File: config.mk
export PLATFORM = ihp-sg13g2
export DESIGN_NAME = delay_line
export DESIGN_NICKNAME = d
export VERILOG_FILES = /design/src/rtl/delay_pkg.sv /design/src/rtl/delay_tap.sv /design/src/rtl/delay_line.sv
export SDC_FILE = /design/constraint.sdc
export NUM_CORES = 1
export LEC_CHECK = 0
export BUFFER_PORTS_ARGS = -buffer_cell sg13g2_buf_2
export CAP_MARGIN = 40
export CORE_ASPECT_RATIO = 0.7
export CORE_MARGIN = 22
export CORE_UTILIZATION = 40
export CTS_CLUSTER_DIAMETER = 40
export DETAILED_ROUTE_END_ITERATION = 6
export GPL_ROUTABILITY_DRIVEN = 0
export PLACE_DENSITY_LB_ADDON = 0.25
export SKIP_CTS_REPAIR_TIMING = 1
export SYNTH_ARGS = -nofsm -noshare
export SYNTH_HDL_FRONTEND = slang
export SYNTH_HIERARCHICAL = 1
export SYNTH_SLANG_ARGS = --single-unit
File: constraint.sdc
create_clock -name clk -period 4.6 [get_ports clk]
set_input_delay 0.92 -clock clk [delete_from_list [all_inputs] [get_ports clk]]
set_output_delay 0.92 -clock clk [all_outputs]
set_load 0.05 [all_outputs]
File: src/rtl/delay_pkg.sv
// Shared types and helpers for the multi-lane programmable delay line.
package delay_pkg;

    typedef enum logic [0:0] {
        FILL = 1'b0,
        RUN  = 1'b1
    } fill_state_t;

    // A zero delay is meaningless for a registered line, so it becomes one stage.
    function automatic logic [31:0] clampDelay(input logic [31:0] cfg,
                                               input logic [31:0] maxDelay);
        if (cfg == 32'd0) begin
            return 32'd1;
        end else if (cfg > maxDelay) begin
            return maxDelay;
        end else begin
            return cfg;
        end
    endfunction

endpackage

File: src/rtl/delay_tap.sv
// One lane: a free-running {valid,data} shift register with a runtime-selected output tap.
module delay_tap #(
    parameter int WIDTH     = 8,
    parameter int MAX_DELAY = 16,
    parameter int DW        = $clog2(MAX_DELAY + 1)
) (
    input  logic             clk,
    input  logic             reset,
    input  logic [DW-1:0]    delay_i,
    input  logic [WIDTH-1:0] data_i,
    input  logic             valid_i,
    output logic [WIDTH-1:0] data_o,
    output logic             valid_o
);

    logic [WIDTH:0] stage_q [MAX_DELAY];
    logic [WIDTH:0] tap;

    always_ff @(posedge clk or posedge reset) begin
        if (reset) begin
            for (int i = 0; i < MAX_DELAY; i++) begin
                stage_q[i] <= '0;
            end
        end else begin
            stage_q[0] <= {valid_i, data_i};
            for (int i = 1; i < MAX_DELAY; i++) begin
                stage_q[i] <= stage_q[i-1];
            end
        end
    end

    // Delay D is read from stage D-1, so D=1 is a single register stage.
    always_comb begin
        tap = stage_q[0];
        for (int i = 0; i < MAX_DELAY; i++) begin
            if (delay_i == DW'(i + 1)) begin
                tap = stage_q[i];
            end
        end
    end

    assign {valid_o, data_o} = tap;

endmodule

File: src/rtl/delay_line.sv
// Multi-lane delay line with a shared fill FSM that gates outputs until the selected tap holds fresh data.
module delay_line
    import delay_pkg::*;
#(
    parameter int CHANNELS      = 2,
    parameter int WIDTH         = 8,
    parameter int MAX_DELAY     = 16,
    parameter int DEFAULT_DELAY = 4
) (
    input  logic                             clk,
    input  logic                             reset,
    input  logic [$clog2(MAX_DELAY+1)-1:0]   delay_cfg,
    input  logic                             delay_load,
    input  logic [CHANNELS*WIDTH-1:0]        data_in,
    input  logic [CHANNELS-1:0]              valid_in,
    output logic [CHANNELS*WIDTH-1:0]        data_out,
    output logic [CHANNELS-1:0]              valid_out,
    output logic [$clog2(MAX_DELAY+1)-1:0]   delay_active,
    output logic                             filling
);

    localparam int DW = $clog2(MAX_DELAY + 1);

    fill_state_t state_q, state_d;
    logic [DW-1:0] count_q, count_d;
    logic [DW-1:0] delay_q, delay_d;

    logic [CHANNELS*WIDTH-1:0] laneData;
    logic [CHANNELS-1:0]       laneValid;

    always_ff @(posedge clk or posedge reset) begin
        if (reset) begin
            state_q <= FILL;
            count_q <= '0;
            delay_q <= DW'(DEFAULT_DELAY);
        end else begin
            state_q <= state_d;
            count_q <= count_d;
            delay_q <= delay_d;
        end
    end

    // A load always restarts the fill so stale samples behind the new tap are never shown.
    always_comb begin
        state_d = state_q;
        count_d = count_q;
        delay_d = delay_q;
        if (delay_load) begin
            delay_d = DW'(clampDelay(32'(delay_cfg), 32'(MAX_DELAY)));
            state_d = FILL;
            count_d = '0;
        end else if (state_q == FILL) begin
            if (count_q == delay_q - DW'(1)) begin
                state_d = RUN;
            end else begin
                count_d = count_q + DW'(1);
            end
        end
    end

    genvar c;
    generate
        for (c = 0; c < CHANNELS; c++) begin : g_lane
            delay_tap #(
                .WIDTH     (WIDTH),
                .MAX_DELAY (MAX_DELAY),
                .DW        (DW)
            ) u_tap (
                .clk     (clk),
                .reset   (reset),
                .delay_i (delay_q),
                .data_i  (data_in[c*WIDTH +: WIDTH]),
                .valid_i (valid_in[c]),
                .data_o  (laneData[c*WIDTH +: WIDTH]),
                .valid_o (laneValid[c])
            );
        end
    endgenerate

    assign filling      = (state_q == FILL);
    assign delay_active = delay_q;
    assign data_out     = filling ? '0 : laneData;
    assign valid_out    = filling ? '0 : laneValid;

endmodule

==> flow_metrics.env, run 1 <==
export IMPL_hold_viol=0
export IMPL_drt_wl_total_um=39300
export IMPL_wl_per_cell_um=31.3
export IMPL_fmax_mhz=287
export IMPL_die_h_um=239
export IMPL_finalCriticalPeriod_ns=3.48
export IMPL_power_per_cell_area_mw_per_mm2=281
export IMPL_die_area_mm2=0.0769
export IMPL_diodes=0
export IMPL_slew_violations=0
export IMPL_relSlewSlack_pct=82.9
export IMPL_path_clk_slew_ns=0.02
export IMPL_cp_end_kind="output port"
export IMPL_grt_max_degree=9
export IMPL_grt_pass1_vias=9201
export IMPL_worstPathMaxFanout=8
export IMPL_yosysTopAreaCell="dfrbpq_1"
export IMPL_num_vias=8292
export IMPL_htreeDepth=3
export IMPL_cts_buffers=62
export IMPL_ys_types=36
export IMPL_core_area_mm2=0.0536
export IMPL_syn_to_final_growth_pct=19.9
export IMPL_fin_crit_sh_pct=75.7
export IMPL_die_x_um=322
export IMPL_worstMarginPinSlew_ns=0.428
export IMPL_status="complete, no violations"
export IMPL_synth_seq_cells=299
export IMPL_synth_area_leaders="dfrbpq_1 (68%), o21ai_1 (4.7%), nor2_1 (3.1%)"
export IMPL_grt_overflow=0
export IMPL_grt_usage_pct=6.70
export IMPL_crit_type="flip-flop to output port"
export IMPL_netlist_area_mm2=0.0217
export IMPL_synth_top_area_share_pct=67.6
export IMPL_place_ws_ns=1.42
export IMPL_firstDrtPassIters=4
export IMPL_first_iter_violations=379
export IMPL_ys_seq_area_share_pct=67.6
export IMPL_cts_tree="built"
export IMPL_multiInputGateArea_mm2=0.00628
export IMPL_rsz0062_at_grt="false"
export IMPL_io_pins=50
export IMPL_worstHoldPathType="flip-flop to flip-flop"
export IMPL_insertion_delay_ns=0.27
export IMPL_cp_required_ns=3.68
export IMPL_arrival_ns=2.56
export IMPL_synth_net_count=1070
export IMPL_ant_nets=0
export IMPL_n_fill_cell=2948
export IMPL_clock_path_buffers=3
export IMPL_syn_mean_instance_area_um2=20.8
export IMPL_synth_warnings=5
export IMPL_cts_root_buf="buf_16"
export IMPL_row_count=51
export IMPL_drv_fanout=0
export IMPL_vias_per_cell=6.59
export IMPL_start_kind="flip-flop"
export IMPL_nNetsFinal=1246
export IMPL_drc=0
export IMPL_nWellTaps=0
export IMPL_dp_hpwl_um=30100
export IMPL_stdcell_area_mm2=0.0260
export IMPL_placedInstanceArea_mm2=0.0224
export IMPL_p_leak_nw=1930
export IMPL_synthCells=1044
export IMPL_drive_gt1_share_pct=12.9
export IMPL_portBuffers=49
export IMPL_skew_ns=0.00511
export IMPL_clock_sinks=299
export IMPL_finalSetupViolations=0
export IMPL_power_w=0.00731
export IMPL_worst_slack_ns=1.12
export IMPL_seqCellArea_mm2=0.0146
export IMPL_dominantRegCellSynth="dfrbpq_1"
export IMPL_grt_antenna_before_repair=0
export IMPL_grt_pass1_wl_um=61500
export IMPL_ir_drop_v=0.00878
export IMPL_fin_setup_tns_ns=0
export IMPL_hold_ws_ns=0.198
export IMPL_maxCapViolCount=0
export IMPL_initial_core_util_pct=40.5
==> registers in the layout (all words and copies together) (netlist names) <==
register	flops
delay_active	5
count_q	5
g_lane.u_tap/stage_q	288
state_q	1
==> layout by cell type (no fill, tap or decap), types with 15 or more instances in the layout <==
cell type and n:
nand2b_1 40, a22oi_1 21, nand2_1 66, dfrbpq_1 299, and2_1 25, a221oi_1 37, nor2_1 94, nor4_1 17
nor2b_1 23, inv_1 48, or2_1 15, nand3_1 15, buf_2 49, buf_1 115, buf_16 72, o21ai_1 112
nor3_1 50, a21oi_1 69
==> kinds of logic after synthesis <==
kind of cell	share of synthesized area [%]
xor gates and xnor gates	0.201
AOI/OAI and AO/OA	11.5
DFF	67.6
muxes	0.837
buffers and inverters	3.43
and+or+nand+nor	16.4
==> cell usage after synthesis, drive strengths merged, types with 10 or more instances <==
library cell and n:
a21oi 69, a221oi 37, a22oi 21, and2 25, buf 52, dfrbpq 299
inv 40, mux2 10, nand2 67, nand2b 43, nand3 15, nand3b 10
nor2 99, nor2b 25, nor3 53, nor4 21, o21ai 112, or2 15
or4 12
==> worst max-delay path, cell delays in order (launching register included) <==
cell and delay [ns]:
dfrbpq_1 0.25, buf_1 0.19, buf_1 0.19, buf_1 0.17, buf_1 0.17, nand3b_1 0.28
buf_1 0.23, or2_1 0.23, o21ai_1 0.13, or4_1 0.12, a21oi_1 0.07, and2_1 0.11
buf_2 0.14
==> worst paths after layout <==
check,from,to,slack (ns),cells after the start
hold reg to reg,g_lane[0].u_tap/stage_q[20],g_lane[0].u_tap/stage_q[11],0.20,0
setup / recovery,delay_active[1],data_out[6],1.12,12
min in group asynchronous,reset,g_lane[0].u_tap/stage_q[139],0.98,2
hold / removal,g_lane[0].u_tap/stage_q[20],g_lane[0].u_tap/stage_q[11],0.20,0
max in group asynchronous,reset,g_lane[1].u_tap/stage_q[73],2.64,6
setup reg to reg,delay_active[0],count_q[0],3.00,7
==> where the power goes <==
part | total (W) | switching (W) | internal [W]
registers | 0.00362 | 0.0000473 | 0.00357
logic | 0.000371 | 0.000245 | 0.000126
clock network | 0.00332 | 0.000947 | 0.00238
total | 0.00731 | 0.00124 | 0.00607
==> area by class of cell <==
type                       count  share of cell area (%)
clock buffer                  77                    13.0
clock inverter                25                   0.712
inverter                      40                   0.838
multi-input combinational    653                    24.2
sequential                   299                    56.3
timing repair buffer         164                    4.92
==> through the flow <==
step | std cells | util [%]
3_5_place_dp | 1156 | 41.9
4_1_cts | 1258 | 48.5
5_1_grt | 1258 | 48.5
2_1_floorplan | 1044 | -
6_report | 1258 | 48.5
3_3_place_gp | 1156 | 41.9
==> metal layers <==
metal   track usage [%]  wire length (µm)  share of wire (%)  up-vias
Metal3             13.6             21600                 55      108
Metal4           0.0165               507                1.3        2
Metal2             13.0             17200                 44     3882
Metal1                -                 -                  -     4300
Metal5                0                60               0.15        -
Note: power is estimated with default switching activity, not from simulation.
==> inputs of run 2 (changes only) <==
Clock period 4.6 ns to 2.92 ns, I/O delays scaled along.
==> run 2 against run 1 <==
Net effect:
- wire length is essentially flat
- largest cell class unchanged
- via count hardly changed
- critical path depth down 2
==> flow_metrics.env, run 2 (synthesized netlist as in run 1, its figures left out) <==
export IMPL_status="complete, no violations"
export IMPL_fin_crit_sh_pct=94.9
export IMPL_critPathLaunch="delay_active[1]"
export IMPL_wl_metal4_um=326
export IMPL_worstMarginPinSlew_ns=0.413
export IMPL_slowest_delay_ns=0.28
export IMPL_path_depth=10
export IMPL_htreeDepth=3
export IMPL_diodes=0
export IMPL_grt_usage_pct=6.58
export IMPL_crit_type="flip-flop to output port"
export IMPL_cp_common_cell="buf_2"
export IMPL_fin_setup_tns_ns=0
export IMPL_hold_viol=0
export IMPL_n_fill_cell=2955
export IMPL_placedInstanceArea_mm2=0.0225
export IMPL_finalSetupViolations=0
export IMPL_nWellTaps=0
export IMPL_insertion_delay_ns=0.27
export IMPL_vias_per_cell=6.51
export IMPL_drt_wl_total_um=39400
export IMPL_wirelength_metal2_um=17800
export IMPL_r2r_start="delay_active[3]"
export IMPL_first_iter_violations=401
export IMPL_grt_overflow=0
export IMPL_path_clk_slew_ns=0.02
export IMPL_die_h_um=239
export IMPL_hold_depth=0
export IMPL_endpoint="data_out[7]"
export IMPL_largest_register="g_lane.u_tap/stage_q"
export IMPL_cpMaxStageDelayCell="nand3b_1"
export IMPL_cts_root_buf="buf_16"
export IMPL_reg2reg_setup_slack_ns=1.40
export IMPL_syn_to_final_growth_pct=20.9
export IMPL_clock_path_buffers=3
export IMPL_relSlewSlack_pct=83.5
export IMPL_grt_pass1_vias=9030
export IMPL_worstPathCellList="buf_2, buf_2, nand3b_1, buf_1, or2_1, o21ai_1, o21ai_1, a21o_1, and2_1, buf_2"
export IMPL_slew_violations=0
export IMPL_grt_antenna_before_repair=0
export IMPL_ir_drop_v=0.0115
export IMPL_die_x_um=322
export IMPL_p_leak_nw=1910
export IMPL_firstDrtPassIters=4
export IMPL_io_pins=50
export IMPL_nNetsFinal=1261
export IMPL_cp_end_kind="output port"
export IMPL_cp_required_ns=2.34
export IMPL_grt_pass1_wl_um=60400
export IMPL_skew_ns=0.00666
export IMPL_reg2reg_to="count_q[0]"
export IMPL_cts_buffers=58
export IMPL_maxCapViolCount=0
export IMPL_drive_gt1_share_pct=15.0
export IMPL_wl_per_cell_um=30.9
export IMPL_dp_hpwl_um=30000
export IMPL_start_kind="flip-flop"
export IMPL_die_area_mm2=0.0769
export IMPL_wl_metal3_um=21300
export IMPL_drv_fanout=0
export IMPL_ff2ff_path_depth=7
export IMPL_power_per_cell_area_mw_per_mm2=439
export IMPL_core_area_mm2=0.0536
export IMPL_hold_ws_ns=0.196
export IMPL_initial_core_util_pct=40.5
export IMPL_fmax_mhz=361
export IMPL_cp_num_buf_inv=4
export IMPL_portBuffers=49
export IMPL_layout_cells_most_common_list="dfrbpq_1 (299), buf_1 (117), o21ai_1 (112)"
export IMPL_layout_commonest_cell="dfrbpq_1"
export IMPL_arrival_ns=2.19
export IMPL_worstPathMaxFanout=8
export IMPL_drc=0
export IMPL_num_vias=8285
export IMPL_row_count=51
export IMPL_ant_nets=0
export IMPL_cts_tree="built"
export IMPL_clock_sinks=299
export IMPL_rsz0062_at_grt="false"
export IMPL_worstHoldPathType="flip-flop to flip-flop"
export IMPL_crit_family="buffers and inverters"
export IMPL_finalCriticalPeriod_ns=2.77
export IMPL_largest_register_ffs=288
export IMPL_grt_max_degree=9
export IMPL_stdcell_area_mm2=0.0262
==> run 2: worst min path at each step <==
| stage | start | slack (ns) | to |
|---|---|---|---|
| 2_1_floorplan | g_lane[0].u_tap/stage_q[36] | 0.19 | g_lane[0].u_tap/stage_q[27] |
| 3_3_place_gp | g_lane[0].u_tap/stage_q[108] | 0.19 | g_lane[0].u_tap/stage_q[99] |
| 3_5_place_dp | g_lane[0].u_tap/stage_q[64] | 0.19 | g_lane[0].u_tap/stage_q[55] |
| 4_1_cts | g_lane[1].u_tap/stage_q[40] | 0.19 | g_lane[1].u_tap/stage_q[31] |
| 5_1_grt | g_lane[0].u_tap/stage_q[120] | 0.19 | g_lane[0].u_tap/stage_q[111] |
| 6_report | g_lane[1].u_tap/stage_q[40] | 0.20 | g_lane[1].u_tap/stage_q[31] |
==> run 2: final cells by class <==
cell class	instances	area, µm²	share of cell area, %
Clock buffer	79	3390	12.9
Clock inverter	19	131	0.499
Inverter	40	223	0.852
Timing Repair Buffer	183	1470	5.60
Multi-Input combinational cell	653	6340	24.2
Sequential cell	299	14600	55.9
==> run 2: worst reg2reg max path: cells and delay by family, from the launching register on <==
kind,cells,stage delay (ns)
compound gates,1,0.19
mux,1,0.19
simple gates,3,0.40
buf+inv,2,0.30
flops,1,0.31
==> run 2: layer usage <==
layer | vias up | track usage (%) | part of all wire [%]
Metal4 | 0 | 0 | 0.83
Metal2 | 3866 | 13.2 | 45
Metal3 | 97 | 13.0 | 54
Metal5 | - | 0 | 0
Metal1 | 4322 | - | -
==> run 2: stage by stage <==
stage	utilization, %	total power [W]	setup WS [ns]	std cells
6_report	48.9	0.0115	0.150	1273
5_1_grt	48.9	0.0117	0.00453	1273
4_1_cts	48.6	0.0115	0.00346	1264
3_5_place_dp	42.0	0.00632	0.325	1166
3_3_place_gp	42.0	0.00631	0.383	1166
2_1_floorplan	-	0.00612	0.716	1044
==> run 2: report_power, final <==
part | switching (W) | internal [W] | total (W)
Combinational | 0.000390 | 0.000210 | 0.000600
Clock | 0.00146 | 0.00373 | 0.00519
Sequential | 0.0000758 | 0.00562 | 0.00570
Total | 0.00192 | 0.00956 | 0.0115
==> inputs of run 3 (changes only) <==
Settings changed: CORE_ASPECT_RATIO 0.7 to 0.5.
==> run 3 against run 2 <==
Net effect:
- global-route usage decreased by 0.18 points
- register-to-register slack better by 0.10 ns
- highest routed layer is now Metal5
- critical path type unchanged
- maximum frequency grew 1.8%
- clock skew decreased by 0.0012 ns
==> flow_metrics.env, run 3 (synthesized netlist as in run 1, its figures left out) <==
export IMPL_largest_register="g_lane.u_tap/stage_q"
export IMPL_cts_buffers=51
export IMPL_grt_pass1_wl_um=59600
export IMPL_arrival_ns=2.14
export IMPL_die_area_mm2=0.0778
export IMPL_io_pins=50
export IMPL_drc=0
export IMPL_die_h_um=209
export IMPL_worstHoldPathType="flip-flop to flip-flop"
export IMPL_syn_to_final_growth_pct=16.9
export IMPL_layout_cells_most_common_list="dfrbpq_1 (299), buf_1 (124), o21ai_1 (112)"
export IMPL_globalRoutemetal2Util_pct=16.1
export IMPL_relSlewSlack_pct=84.5
export IMPL_nWellTaps=0
export IMPL_portBuffers=49
export IMPL_grtUsagemetal3_pct=10.2
export IMPL_first_iter_violations=404
export IMPL_grt_max_degree=9
export IMPL_num_vias=8339
export IMPL_layout_commonest_cell="dfrbpq_1"
export IMPL_crit_type="flip-flop to output port"
export IMPL_grt_usage_pct=6.40
export IMPL_maxCapViolCount=0
export IMPL_drv_fanout=0
export IMPL_clock_sinks=299
export IMPL_ir_drop_v=0.00352
export IMPL_worstPathMaxFanout=8
export IMPL_place_inst=1165
export IMPL_grt_antenna_before_repair=0
export IMPL_drive_gt1_share_pct=11.4
export IMPL_cts_root_buf="buf_16"
export IMPL_drt_wl_total_um=37500
export IMPL_p_leak_nw=1950
export IMPL_diodes=0
export IMPL_rsz0062_at_grt="true"
export IMPL_slew_violations=0
export IMPL_firstDrtPassIters=4
export IMPL_start_kind="flip-flop"
export IMPL_largest_register_ffs=288
export IMPL_core_area_mm2=0.0534
export IMPL_clock_path_buffers=3
export IMPL_htreeDepth=3
export IMPL_insertion_delay_ns=0.27
export IMPL_row_count=43
export IMPL_path_clk_slew_ns=0.02
export IMPL_ant_nets=0
export IMPL_grt_pass1_vias=8846
export IMPL_worstMarginPinSlew_ns=0.390
export IMPL_cp_end_kind="output port"
export IMPL_power_w=0.0106
export IMPL_dp_hpwl_um=28200
export IMPL_grt_overflow=0
export IMPL_power_per_cell_area_mw_per_mm2=418
export IMPL_fin_crit_sh_pct=93.2
export IMPL_vias_per_cell=6.73
export IMPL_busiest_layer="Metal2"
export IMPL_initial_core_util_pct=40.6
export IMPL_finalSetupViolations=0
export IMPL_cp_required_ns=2.34
export IMPL_nNetsFinal=1247
export IMPL_cts_tree="built"
export IMPL_fmax_mhz=367
export IMPL_finalCriticalPeriod_ns=2.72
export IMPL_skew_ns=0.00549
export IMPL_status="complete, no violations"
export IMPL_final_cells=1240
export IMPL_die_x_um=373
export IMPL_metal4_usage_pct=0
export IMPL_wl_per_cell_um=30.2
export IMPL_hold_viol=0
-- run 3: changes by cell type in the layout (fill, tap and decap cells not counted), moves of 2 or more --
cell	before	now
nor3_2	6	3
nand2b_1	38	40
buf_8	10	3
buf_1	117	124
buf_16	70	59
inv_2	12	3
buf_2	64	52
nor2_1	88	92
nor2_2	11	7
nor3_1	47	50
nand2b_2	5	3
-- run 3: through the flow --
step,util [%],area (µm²),setup WS [ns],hold slack (ns),TNS [ns]
after floorplan,-,21700,0.716,0.191,0
after detailed placement,42.1,22500,0.432,0.194,0
after global placement,42.1,22500,0.483,0.193,0
final,47.4,25300,0.198,0.200,0
after global routing,47.4,25300,-0.00407,0.191,-0.00407
after CTS,47.4,25300,0.0708,0.185,0
-- run 3: area by class of cell --
| type | instances | area, µm² |
|---|---|---|
| clock buffers | 62 | 2750 |
| inverters | 40 | 221 |
| multi-input cells | 653 | 6290 |
| repair buffers | 176 | 1370 |
| fillers | 2925 | 28100 |
| flip-flops and latches | 299 | 14600 |
| clock inverters | 10 | 67.1 |
-- run 3: critical path, cell delays in order, from the launching register on --
cell	delay (ns)
dfrbpq_1	0.21
inv_1	0.14
buf_1	0.21
nand2_1	0.24
nor4_2	0.29
buf_1	0.21
nand2b_1	0.08
o21ai_1	0.05
nor3_1	0.07
a21o_1	0.13
and2_1	0.08
buf_2	0.13
-- run 3: power by group --
part	internal, W	switching (W)
Clock	0.00302	0.00131
Sequential	0.00562	0.0000737
Combinational	0.000203	0.000367
Total	0.00885	0.00175
-- run 3: worst paths after layout --
| path | start | endpoint | slack [ns] | depth (start not counted) |
|---|---|---|---|---|
| min in group asynchronous | reset | delay_active[3] | 0.62 | 2 |
| min | g_lane[1].u_tap/stage_q[64] | g_lane[1].u_tap/stage_q[55] | 0.20 | 0 |
| min reg2reg | g_lane[1].u_tap/stage_q[64] | g_lane[1].u_tap/stage_q[55] | 0.20 | 0 |
| max in group asynchronous | reset | g_lane[0].u_tap/stage_q[30] | 1.51 | 5 |
| max reg2reg | delay_active[0] | count_q[0] | 1.50 | 6 |
| max | delay_active[2] | data_out[7] | 0.20 | 11 |
-- run 3: metal layers --
metal / vias to the layer above / wire length [µm]
Metal5: - / 39
Metal3: 115 / 16500
Metal2: 3943 / 20400
Metal4: 4 / 597
Metal1: 4277 / -
